==> src/rtl/sysmgr_reboot.sv <==
// Warm-boot sequencer: an arm strobe opens a short window in which a reboot request is accepted,
// then reset is held for a drain period before the SB_WARMBOOT BOOT strobe is raised.
module sysmgr_reboot #(
  parameter int unsigned ARM_W = 8,
  parameter int unsigned DLY_W = 16
) (
  input  logic       clk,
  input  logic       rst_n,
  input  logic       arm_stb,
  input  logic       req_stb,
  input  logic [1:0] req_sel,
  output logic       rst_req,
  output logic [1:0] boot_sel,
  output logic       boot,
  output logic       busy
);

  typedef enum logic [1:0] {StIdle, StArmed, StDrain, StBoot} state_e;

  state_e             state_q;
  logic [ARM_W-1:0]   arm_cnt_q;
  logic [DLY_W-1:0]   dly_cnt_q;

  always_ff @(posedge clk) begin
    if (!rst_n) begin
      state_q   <= StIdle;
      arm_cnt_q <= '0;
      dly_cnt_q <= '0;
      rst_req   <= 1'b0;
      boot_sel  <= 2'b00;
      boot      <= 1'b0;
      busy      <= 1'b0;
    end else begin
      unique case (state_q)
        StIdle: begin
          // A request without a prior arm is deliberately ignored.
          if (arm_stb) begin
            state_q   <= StArmed;
            arm_cnt_q <= '0;
            busy      <= 1'b1;
          end
        end
        StArmed: begin
          // Priority: request, then re-arm, then window timeout.
          if (req_stb) begin
            state_q   <= StDrain;
            boot_sel  <= req_sel;
            dly_cnt_q <= '0;
            rst_req   <= 1'b1;
          end else if (arm_stb) begin
            arm_cnt_q <= '0;
          end else if (arm_cnt_q == '1) begin
            state_q <= StIdle;
            busy    <= 1'b0;
          end else begin
            arm_cnt_q <= arm_cnt_q + ARM_W'(1);
          end
        end
        StDrain: begin
          if (dly_cnt_q == '1) begin
            state_q <= StBoot;
            boot    <= 1'b1;
          end else begin
            dly_cnt_q <= dly_cnt_q + DLY_W'(1);
          end
        end
        StBoot: begin
          // Terminal: only reset leaves this state.
          boot <= 1'b1;
        end
        default: begin
          state_q <= StIdle;
          busy    <= 1'b0;
        end
      endcase
    end
  end

endmodule

==> config.mk <==
export PLATFORM = ihp-sg13g2
export DESIGN_NAME = sysmgr_reboot
export DESIGN_NICKNAME = d
export VERILOG_FILES = /design/src/rtl/sysmgr_reboot.sv
export SDC_FILE = /design/constraint.sdc
export NUM_CORES = 1
export LEC_CHECK = 0
export ABC_AREA = 1
export CORE_MARGIN = 20
export CORE_UTILIZATION = 45
export CTS_CLUSTER_DIAMETER = 40
export DETAILED_ROUTE_END_ITERATION = 12
export DONT_BUFFER_PORTS = 1
export HOLD_SLACK_MARGIN = 0.15
export PLACE_DENSITY_LB_ADDON = 0.1
export SYNTH_ARGS = -nofsm -noshare
export SYNTH_HDL_FRONTEND = slang
export SYNTH_SLANG_ARGS = --single-unit
==> constraint.sdc <==
create_clock -name clk -period 4.2 [get_ports clk]
set_input_delay 0.63 -clock clk [delete_from_list [all_inputs] [get_ports clk]]
set_output_delay 0.63 -clock clk [all_outputs]
set_load 0.005 [all_outputs]
# [After elaboration in Yosys (flattened, before gate mapping)]
# Cells that the tools add are included.
# Widths: inputs -> output; s select.
[totals] in_bits=6 wordCells=56 out_inout_bits=5 regBits=31
[classes] eq_ne=15 reduce_logical=11 n_mux=21 add_sub_neg=2
[op_table] operator="$mux 16" count=2
[op_table] operator="$mux 8" count=4
[op_table] operator="$pmux 16 s2" count=1
[op_table] operator="$add 16x1->16 const B" count=1
[op_table] operator="$eq 16x16->1 const B" count=1
[op_table] operator="$pmux 8 s2" count=1
[op_table] operator="$ne 2x2->1 const B" count=7
[op_table] operator="$mux 2" count=5
[op_table] operator="$reduce_and 5->1" count=2
[op_table] operator="$ne 3x3->1 const B" count=3
[op_table] operator="$add 8x1->8 const B" count=1
[op_table] operator="$eq 8x8->1 const B" count=1
[op_table] operator="$pmux 2 s3" count=1
[op_table] operator="$reduce_bool 2->1" count=3
[op_table] operator="$mux 1" count=5
[op_table] operator="$eq 2x2->1 const B" count=2
[op_table] operator="$pmux 1 s2" count=2
[op_table] operator="$reduce_and 2->1" count=2
[op_table] operator="$reduce_and 4->1" count=1
[op_table] operator="$reduce_and 3->1" count=1
[op_table] operator="$reduce_bool 3->1" count=1
[op_table] operator="$eq 2x1->1 const B" count=1
[op_table] operator="$logic_not 2->1" count=1

# [Logic depth before layout (Yosys ltp)]
# Gate-level depths: netlist of the first run.
[logic_depth] depth_word=5 mapped_depth=15 ltp_nobuf=15

# [Worst setup path after synthesis of the first run]
# Ideal clock, no wire load.
[synth_path] path_type="flip-flop to flip-flop" startpoint="register dly_cnt_q[1]" endpoint="register dly_cnt_q[9]" setup_time_ns=0.126 required_time_ns=4.074 path_buffers=1 stages_incl_launch_ff=12 synth_period_minus_slack_ns=1.546 arrival_ns=1.420 path_slack_ns=2.654 cell_sequence="dfrbpq_1 nand2_2 nor3_2 nand4_1 nor3_2 nand4_1 nor3_2 nand3_1 nand2_2 buf_8 nand3_1 a21oi_1"
[synth_between] elab_chain_len=3 elab_cells_between_ends=6 classes_between="1 x add/sub; 2 x eq/ne; 2 x mux; 1 x reduce/logical"
[synth_lines] element="start, declared" line="22" rtl="logic [DLY_W-1:0] dly_cnt_q;"
[synth_lines] element="start signal, assigned" line="64" rtl="dly_cnt_q <= dly_cnt_q + DLY_W'(1);"
[synth_lines] element="$add 16x1->16 or $eq 16x16->1 (tied branches)" line="64, 60"
[synth_lines] element="$mux 16 or $ne 2x2->1 (tied branches)"
[synth_lines] element="$pmux 16 s2 or $reduce_and 3->1 (tied branches)"
# Several ways; a longest one is shown, not always the timed one. The select of a mux whose other input is x is not followed.
# A chain may end at the register's enable or synchronous reset.

# [Worst setup path after layout of the first run]
[layout_path] startpoint="register dly_cnt_q[1]" endpoint="register dly_cnt_q[11]"
# The elaborated chain is that of the path after synthesis.

==> impl_metrics.toml, run 1 <==
[place]
post-place-ws_ns = 2.17
portBuffers = 0
placed_cell_count = 243
place_hpwl_mm = 3.46
routabilityCongestion = 0.483

[grt]
grt_remaining_overflow = 0
global_route_metal3_usage = 0.0847
wire_length_of_the_first_global_routing_pass_mm = 7.44
gr-max-usage-layer = "Metal2"
grtUsagemetal4 = 0
grt_start_max_net_pins = 9
grt_pass1_vias = 1381
globalRoutemetal2Util = 0.105
groute.usage.overall = 0.0470
initial_antenna_violation_count = 0

[floorplan]
floorplan.initialDensity = 0.489
ioPinCount = 11
fp.dieW_um = 122
floorplan.die.height_um = 122
die-area_um2 = 14800
floorplan.tapcells = 0
core.rowCount = 20
floorplan.core_area_um2 = 6130

[hold_path]
hold_path_startpoint = "arm_cnt_q[6]$_SDFFE_PN0P_"
timing.hold.worst.class = "reg2reg"

[clocking]
post_cts_hold_buffer_count = 0
ctsResizeCount = 0
cts_post_setup_buffers_inserted = 0
cts_tree = "done"
number_of_h_tree_branching_levels = 3
clk_pin_slew_worst_paths_ns = 0.04
worst_skew_pair.late_latency_ns = 0.22
cts.sinks = 31
clock_path_buffers = 2
numCtsBuffers = 9
cts_root_buf = "sg13g2_buf_4"

[logic_synthesis]
synth_cell_types = 17
synth_seq_area_share = 0.506
synth.yosys.warnings = 1
synth_cells = 211
total_of_flip_flops_plus_latches_after_synthesis = 31
synthesis.area_um2 = 3000
syn_area_per_cell_um2 = 14.2

[power_and_ir_drop]
power.ir.vdd_worst_uv = 1800
powerDensity_nw_per_um2 = 213
cellLeakagePower_nw = 180

[setup_path]
bufs_and_invs_on_worst_path = 2
critPathMaxFanout = 8
critical_path.startpoint = "dly_cnt_q[1]$_SDFFE_PN0P_"
worst-endpoint-arrival_ns = 2.11
critPathCaptureType = "flip-flop"
critical-path-max-stage-delay_ns = 0.25
cpMostUsedCell = "sg13g2_nor3_2"
slowest_stage = "sg13g2_nand4_1"
timing.critical_path.cells = "nand2_2 > nor3_2 > nand4_1 > nor3_2 > nand4_1 > nor3_2 > nand3_1 > nand2_2 > buf_1 > buf_1 > nand3_1 > a21oi_1"
worst_setup_path_start_kind = "flip-flop"
critPathKind = "reg2reg"
path_delay_family = "simple AND/OR/NAND/NOR gates"
r2r-start = "dly_cnt_q[1]$_SDFFE_PN0P_"
crit_required_ns = 4.29

[finish]
post_route_cells_drive_above_1_share = 0.0553
nNetsFinal = 260
n_fill_cell = 367
regArea_um2 = 1520
final_cells = 253
n_antenna_cell = 0
final_core_utilization = 0.546
multiInputGateArea_um2 = 1220
area.growth.synth_to_final_pct = 11.6

[timing]
slew_worst_pin_ns = 0.333
fin_setup_tns_ns = 0
timing.max_slew.rel_slack = 0.867
layout_min_cycle_time_ns = 2.02
fin_hold_ws_ns = 0.287
worst_case_clock_skew_ns = 0.00366
postLayoutSetupSlackWorst_ns = 2.18
rsz_0062_raised_after_global_routing = "no"
hold_viol = 0
drv_slew = 0
timing.final.setup_violations = 0
finalCritPeriodShare = 0.481
fanout_violations = 0
fmax_ghz = 0.495

[route]
routed-via-count = 1370
drtIter0Drc = 77
wirelength_routed_mm = 4.42
drt_drc_violations_left = 0
drt_antenna_net_count = 0
avgViaCountPerCell = 5.42
post_drt_wl_per_cell_um = 17.5
drt_pass1_iterations = 4

[status]
outcome = "completed"

[run]
cap_violations = 0
synthesized netlist by cell type:
master / number / area (µm²)
sg13g2_nor3_2: 3 / 49.0
sg13g2_inv_1: 34 / 185
sg13g2_nand2_2: 2 / 21.8
sg13g2_o21ai_1: 7 / 63.5
sg13g2_buf_2: 2 / 18.1
sg13g2_buf_8: 1 / 23.6
sg13g2_a21oi_1: 38 / 345
sg13g2_nand4_1: 2 / 21.8
sg13g2_nor2b_1: 2 / 18.1
sg13g2_tiehi: 1 / 7.26
sg13g2_nand2_1: 25 / 181
sg13g2_nand2b_1: 8 / 72.6
sg13g2_nand3_1: 32 / 290
sg13g2_nor3_1: 9 / 81.6
sg13g2_nor2_1: 10 / 72.6
sg13g2_dfrbpq_1: 31 / 1520
sg13g2_buf_1: 4 / 29.0
final cells by class:
cell class                 instances  area share
clock inverter                     1     0.00163
sequential                        31       0.454
tie                               31      0.0672
inverter                          34      0.0553
multi-input combinational        138       0.364
clock buffer                       9      0.0390
timing repair buffer               9      0.0195
metal layers:
layer / share of wire / wire (µm)
Metal2: 0.50 / 2210
Metal5: 0 / 0
Metal4: 0.013 / 56
Metal3: 0.49 / 2160
registers in the layout, indices dropped and copies added (netlist names):
signal / flops
boot: 1
arm_cnt_q: 8
dly_cnt_q: 16
rst_req: 1
state_q: 2
boot_sel: 2
busy: 1
cells by family after synthesis:
| kind of cell | count (synthesis) | share of synthesized area |
|---|---|---|
| AOI/OAI and AO/OA | 45 | 0.136 |
| and+or+nand+nor | 93 | 0.270 |
| DFF | 31 | 0.506 |
| buffers and inverters | 41 | 0.0853 |
| other | 1 | 0.00242 |
worst paths after layout:
check,depth (start not counted),endpoint,slack [ns]
worst max-delay path,12,dly_cnt_q[11]$_SDFFE_PN0P_,2.18
worst min-delay path,2,arm_cnt_q[6]$_SDFFE_PN0P_,0.29
worst min register to register,2,arm_cnt_q[6]$_SDFFE_PN0P_,0.29
worst max register to register,12,dly_cnt_q[11]$_SDFFE_PN0P_,2.18
cell usage in the layout, fill, tap and decap left out:
cell,instances
sg13g2_a21oi_1,38
sg13g2_inv_1,35
sg13g2_nand3_1,32
sg13g2_dfrbpq_1,31
sg13g2_tiehi,31
sg13g2_nand2_1,25
sg13g2_nor2_1,10
sg13g2_nor3_1,9
sg13g2_buf_4,9
sg13g2_buf_1,9
sg13g2_nand2b_1,8
sg13g2_o21ai_1,7
sg13g2_nor3_2,3
sg13g2_nor2b_1,2
sg13g2_nand2_2,2
sg13g2_nand4_1,2
stage by stage:
stage | power (mW) | instance area (µm²)
finish | 0.713 | 3350
global route | 0.751 | 3350
CTS | 0.719 | 3350
detailed placement | 0.569 | 3210
global placement | 0.569 | 3210
floorplan | 0.545 | 3220
tightest hold or removal path, cell delays in order (launching register included):
cell and delay (ns):
sg13g2_dfrbpq_1 0.18, sg13g2_a21oi_1 0.04, sg13g2_nor3_1 0.04
report_power, final:
group	switching [mW]	internal, mW	total, mW
Sequential	0.0146	0.441	0.456
Combinational	0.0772	0.0311	0.108
Clock	0.0693	0.0789	0.148
Total	0.161	0.551	0.713
(Power assumes the default switching activity.)
==> inputs of run 2 (changes only) <==
clock period = 2.1 ns   (was 4.2 ns; I/O delays follow)
==> impl_metrics.toml, run 2 (synthesized netlist as in run 1, its figures left out) <==
[status]
outcome = "completed"

[clocking]
post_cts_hold_buffer_count = 0
cts_root_buf = "sg13g2_buf_4"
cts_post_setup_buffers_inserted = 0
cts.sinks = 31
worst_skew_pair.late_latency_ns = 0.22
clock_path_buffers = 2
clk_pin_slew_worst_paths_ns = 0.04
numCtsBuffers = 9
ctsResizeCount = 0
cts_tree = "done"
number_of_h_tree_branching_levels = 3

[finish]
layout.cell_area.non_filler_um2 = 3360
multiInputGateArea_um2 = 1220
regArea_um2 = 1520
n_fill_cell = 360
largest_register_ffs = 16
post_route_cells_drive_above_1_share = 0.0588
nNetsFinal = 262
biggestRegsByFlops = "dly_cnt_q: 16 flops, arm_cnt_q: 8 flops"
commonest_cells_after_routing_fill_and_taps_aside = "38 x sg13g2_a21oi_1, 35 x sg13g2_inv_1, 32 x sg13g2_nand3_1"
largest-register = "dly_cnt_q"
layout_commonest_cell = "sg13g2_a21oi_1"
area.growth.synth_to_final_pct = 12.2
n_antenna_cell = 0

[route]
routed-via-count = 1370
avgViaCountPerCell = 5.37
drt_pass1_iterations = 4
wirelength_routed_mm = 4.51
drtIter0Drc = 43
drt_antenna_net_count = 0
post_drt_wl_per_cell_um = 17.7
drt_drc_violations_left = 0

[setup_path]
worst-endpoint-arrival_ns = 1.93
cpMostUsedCell = "sg13g2_nor3_2"
critPathMaxFanout = 8
bufs_and_invs_on_worst_path = 2
critPathCaptureType = "flip-flop"
critPathKind = "reg2reg"
critical-path-max-stage-delay_ns = 0.22
slowest_stage = "sg13g2_nand4_1"
worst_setup_path_start_kind = "flip-flop"
timing.critical_path.cells = "nand2_2 > nor3_2 > nand4_1 > nor3_2 > nand4_1 > buf_2 > nor3_2 > nand3_1 > nand2_2 > buf_1 > nand3_1 > a21oi_1"
path_delay_family = "simple AND/OR/NAND/NOR gates"
crit_required_ns = 2.19

[timing]
timing.max_slew.rel_slack = 0.877
postLayoutSetupSlackWorst_ns = 0.265
fanout_violations = 0
rsz_0062_raised_after_global_routing = "no"
slew_worst_pin_ns = 0.307
timing.final.setup_violations = 0
hold_viol = 0
fmax_ghz = 0.545
layout_min_cycle_time_ns = 1.84
drv_slew = 0
fin_setup_tns_ns = 0
worst_case_clock_skew_ns = 0.00544
finalCritPeriodShare = 0.874

[power_and_ir_drop]
total_power_mw = 1.43
powerDensity_nw_per_um2 = 424
power.ir.vdd_worst_uv = 5550
cellLeakagePower_nw = 180

[floorplan]
floorplan.initialDensity = 0.489
die-area_um2 = 14800
ioPinCount = 11
core.rowCount = 20
floorplan.die.height_um = 122
floorplan.tapcells = 0
floorplan.core_area_um2 = 6130
fp.dieW_um = 122

[place]
routabilityCongestion = 0.480
post-place-ws_ns = 0.199
place_hpwl_mm = 3.33
post_place_instance_area_um2 = 3210
portBuffers = 0

[hold_path]
timing.hold.worst.class = "in2reg"

[run]
cap_violations = 0

[grt]
wire_length_of_the_first_global_routing_pass_mm = 7.72
initial_antenna_violation_count = 0
grt_pass1_vias = 1419
grt_remaining_overflow = 0
groute.usage.overall = 0.0492
grt_start_max_net_pins = 9
==> run 2: power by group <==
group,internal (mW),switching [mW],total [mW]
Clock,0.158,0.140,0.297
Sequential,0.883,0.0264,0.909
Combinational,0.0623,0.156,0.219
==> run 2: area by class of cell <==
type | count | area share
multi-input combinational | 138 | 0.362
clock buffer | 9 | 0.0388
inverter | 34 | 0.0550
sequential | 31 | 0.451
clock inverter | 1 | 0.00162
timing repair buffer | 11 | 0.0243
tie | 31 | 0.0669
==> run 2: path summary, 6_finish.rpt <==
path                                                  end  slack (ns)                      start  cells after the start
worst min register to register  arm_cnt_q[6]$_SDFFE_PN0P_        0.28  arm_cnt_q[6]$_SDFFE_PN0P_                      2
worst min-delay path              state_q[0]$_SDFFE_PN0P_        0.18                      rst_n                      2
worst max register to register  dly_cnt_q[7]$_SDFFE_PN0P_        0.26  dly_cnt_q[1]$_SDFFE_PN0P_                     12
worst max-delay path            dly_cnt_q[7]$_SDFFE_PN0P_        0.26  dly_cnt_q[1]$_SDFFE_PN0P_                     12
==> run 2: routing by layer <==
metal / global-route usage / wire length, µm
Metal2: 0.111 / 2280
Metal3: 0.0879 / 2180
Metal4: 0 / 53
Metal5: 0 / 0
==> run 2: stage by stage <==
| step | util | hold WS [ns] | instances |
|---|---|---|---|
| floorplan | - | 0.262 | 241 |
| global placement | 0.524 | 0.277 | 243 |
| detailed placement | 0.524 | 0.276 | 243 |
| CTS | 0.546 | 0.169 | 253 |
| global route | 0.549 | 0.165 | 255 |
| finish | 0.549 | 0.178 | 255 |
==> inputs of run 3 (changes only) <==
ABC_AREA = 0   (was 1)
clock period = 1.9 ns   (was 2.1 ns; I/O delays follow)
==> impl_metrics.toml, run 3 <==
[logic_synthesis]
synthesis.area_um2 = 3240
post_synth_main_area_contributors = "sg13g2_dfrbpq_1 47%, sg13g2_a21oi_1 7.3%, sg13g2_mux2_1 5.6%, sg13g2_o21ai_1 5.0%, sg13g2_inv_1 3.4%"
synth_top_cell_by_area = "sg13g2_dfrbpq_1"
total_of_flip_flops_plus_latches_after_synthesis = 31
synth_cells = 211
syn_area_per_cell_um2 = 15.4
synth_flop_cell = "sg13g2_dfrbpq_1"
synth.yosys.warnings = 1
yosysMostFrequentCell = "sg13g2_dfrbpq_1"
synth_cell_types = 27
synth_seq_area_share = 0.469
share_of_yosys_cell_area_claimed_by_the_top_area_cell_type = 0.469
synth.cells.most_frequent = "31 x sg13g2_dfrbpq_1, 26 x sg13g2_a21oi_1, 20 x sg13g2_inv_1"

[setup_path]
critPathKind = "reg2reg"
worst_setup_path_start_kind = "flip-flop"
crit_required_ns = 1.99
critPathMaxFanout = 7
critPathCaptureType = "flip-flop"
worst-endpoint-arrival_ns = 1.37

[run]
cap_violations = 0

[timing]
drv_slew = 0
rsz_0062_raised_after_global_routing = "no"
fanout_violations = 0
finalCritPeriodShare = 0.676
timing.final.setup_violations = 0
timing.max_slew.rel_slack = 0.880
layout_min_cycle_time_ns = 1.28
fmax_ghz = 0.779
postLayoutSetupSlackWorst_ns = 0.616
fin_setup_tns_ns = 0
hold_viol = 0
worst_case_clock_skew_ns = 0.00391
slew_worst_pin_ns = 0.300

[finish]
largest_register_ffs = 16
largest-register = "dly_cnt_q"
multiInputGateArea_um2 = 1510
regArea_um2 = 1520
post_route_cells_drive_above_1_share = 0.0394
commonest_cells_after_routing_fill_and_taps_aside = "31 x sg13g2_dfrbpq_1, 31 x sg13g2_tiehi, 26 x sg13g2_a21oi_1"
nNetsFinal = 261
area.growth.synth_to_final_pct = 11.4
biggestRegsByFlops = "dly_cnt_q: 16 flops, arm_cnt_q: 8 flops"
n_antenna_cell = 0
n_fill_cell = 391

[grt]
grt_pass1_vias = 1498
grt_remaining_overflow = 0
gr-max-usage-layer = "Metal2"
groute.usage.overall = 0.0512
globalRoutemetal2Util = 0.118
wire_length_of_the_first_global_routing_pass_mm = 8.91
global_route_metal3_usage = 0.0900
initial_antenna_violation_count = 0
grtUsagemetal4 = 0
grt_start_max_net_pins = 10

[route]
post_drt_wl_per_cell_um = 21.2
wirelength_routed_mm = 5.39
drt_drc_violations_left = 0
drt_pass1_iterations = 4
drtIter0Drc = 60
routed-via-count = 1502
avgViaCountPerCell = 5.91
drt_antenna_net_count = 0

[clocking]
numCtsBuffers = 9
worst_skew_pair.late_latency_ns = 0.22
clock_path_buffers = 2
ctsResizeCount = 0
cts.sinks = 31
clk_pin_slew_worst_paths_ns = 0.04
number_of_h_tree_branching_levels = 3
cts_root_buf = "sg13g2_buf_4"
cts_tree = "done"

[place]
post-place-ws_ns = 0.619
routabilityCongestion = 0.473
place_hpwl_mm = 3.99
portBuffers = 0

[power_and_ir_drop]
powerDensity_nw_per_um2 = 365
total_power_mw = 1.32
power.ir.vdd_worst_uv = 1820
cellLeakagePower_nw = 205

[floorplan]
die-area_um2 = 15600
floorplan.die.height_um = 125
floorplan.initialDensity = 0.483
floorplan.core_area_um2 = 6710
floorplan.tapcells = 0
ioPinCount = 11
fp.dieW_um = 125
core.rowCount = 21

[hold_path]
timing.hold.worst.class = "in2reg"

[status]
outcome = "completed"
run 3: cell types whose count changed after synthesis, sizes merged, moves of 6 or more:
cell | previous run | this run
nand2 | 27 | 9
nand3 | 32 | 5
or2 | 0 | 9
o21ai | 7 | 18
inv | 34 | 20
mux2 | 0 | 10
nor4 | 0 | 8
nand4 | 2 | 8
a21oi | 38 | 26
run 3: final timing paths:
path	endpoint	cells past startpoint	slack (ns)	from
setup / recovery	dly_cnt_q[9]$_SDFFE_PN0P_	5	0.62	dly_cnt_q[10]$_SDFFE_PN0P_
hold reg to reg	rst_req$_SDFFE_PN0P_	2	0.31	rst_req$_SDFFE_PN0P_
hold / removal	rst_req$_SDFFE_PN0P_	2	0.18	rst_n
setup reg to reg	dly_cnt_q[9]$_SDFFE_PN0P_	5	0.62	dly_cnt_q[10]$_SDFFE_PN0P_
run 3: critical path, stage by stage, from the launching register on:
cell	delay [ns]
sg13g2_dfrbpq_1	0.20
sg13g2_nand4_1	0.26
sg13g2_or4_1	0.26
sg13g2_a21o_1	0.17
sg13g2_buf_1	0.16
sg13g2_o21ai_1	0.11
run 3: area by class of cell:
class / instances / area share
clock buffers: 9 / 0.0362
clock inverters: 1 / 0.00151
inverters: 20 / 0.0302
multi-input cells: 150 / 0.418
flip-flops and latches: 31 / 0.421
tie cells: 31 / 0.0623
repair buffers: 12 / 0.0317
run 3: metrics by stage:
stage                     hold slack, ns  utilization  instances  area [µm²]
after floorplan                    0.278            -        241        3460
after detailed placement           0.311        0.511        241        3430
after CTS                          0.154        0.536        253        3590
final                              0.185        0.538        254        3610
after global placement             0.307        0.511        241        3430
after global routing               0.167        0.538        254        3610
run 3: kinds of logic (layout without fill, tap and decap cells):
family / Yosys count / after routing / share of synthesized area
simple gates: 88 / 88 / 0.257
buf+inv: 29 / 42 / 0.0638
mux: 10 / 10 / 0.0560
other cells: 1 / 31 / 0.00224
flops: 31 / 31 / 0.469
compound gates: 52 / 52 / 0.152
run 3: repair_timing:
action	4_1_cts	5_1_grt
setup buffers	0	0
hold endpoints to repair	5	1
hold buffers	2	1
run 3: metal layers:
metal	wire, µm	share of wire
Metal5	0	0
Metal2	2650	0.49
Metal4	70	0.013
Metal3	2670	0.50
run 3: power breakdown:
part / total [mW] / internal [mW] / switching (mW)
logic: 0.0782 / 0.0268 / 0.0514
clock network: 0.324 / 0.174 / 0.150
registers: 0.915 / 0.905 / 0.0101
total: 1.32 / 1.11 / 0.211
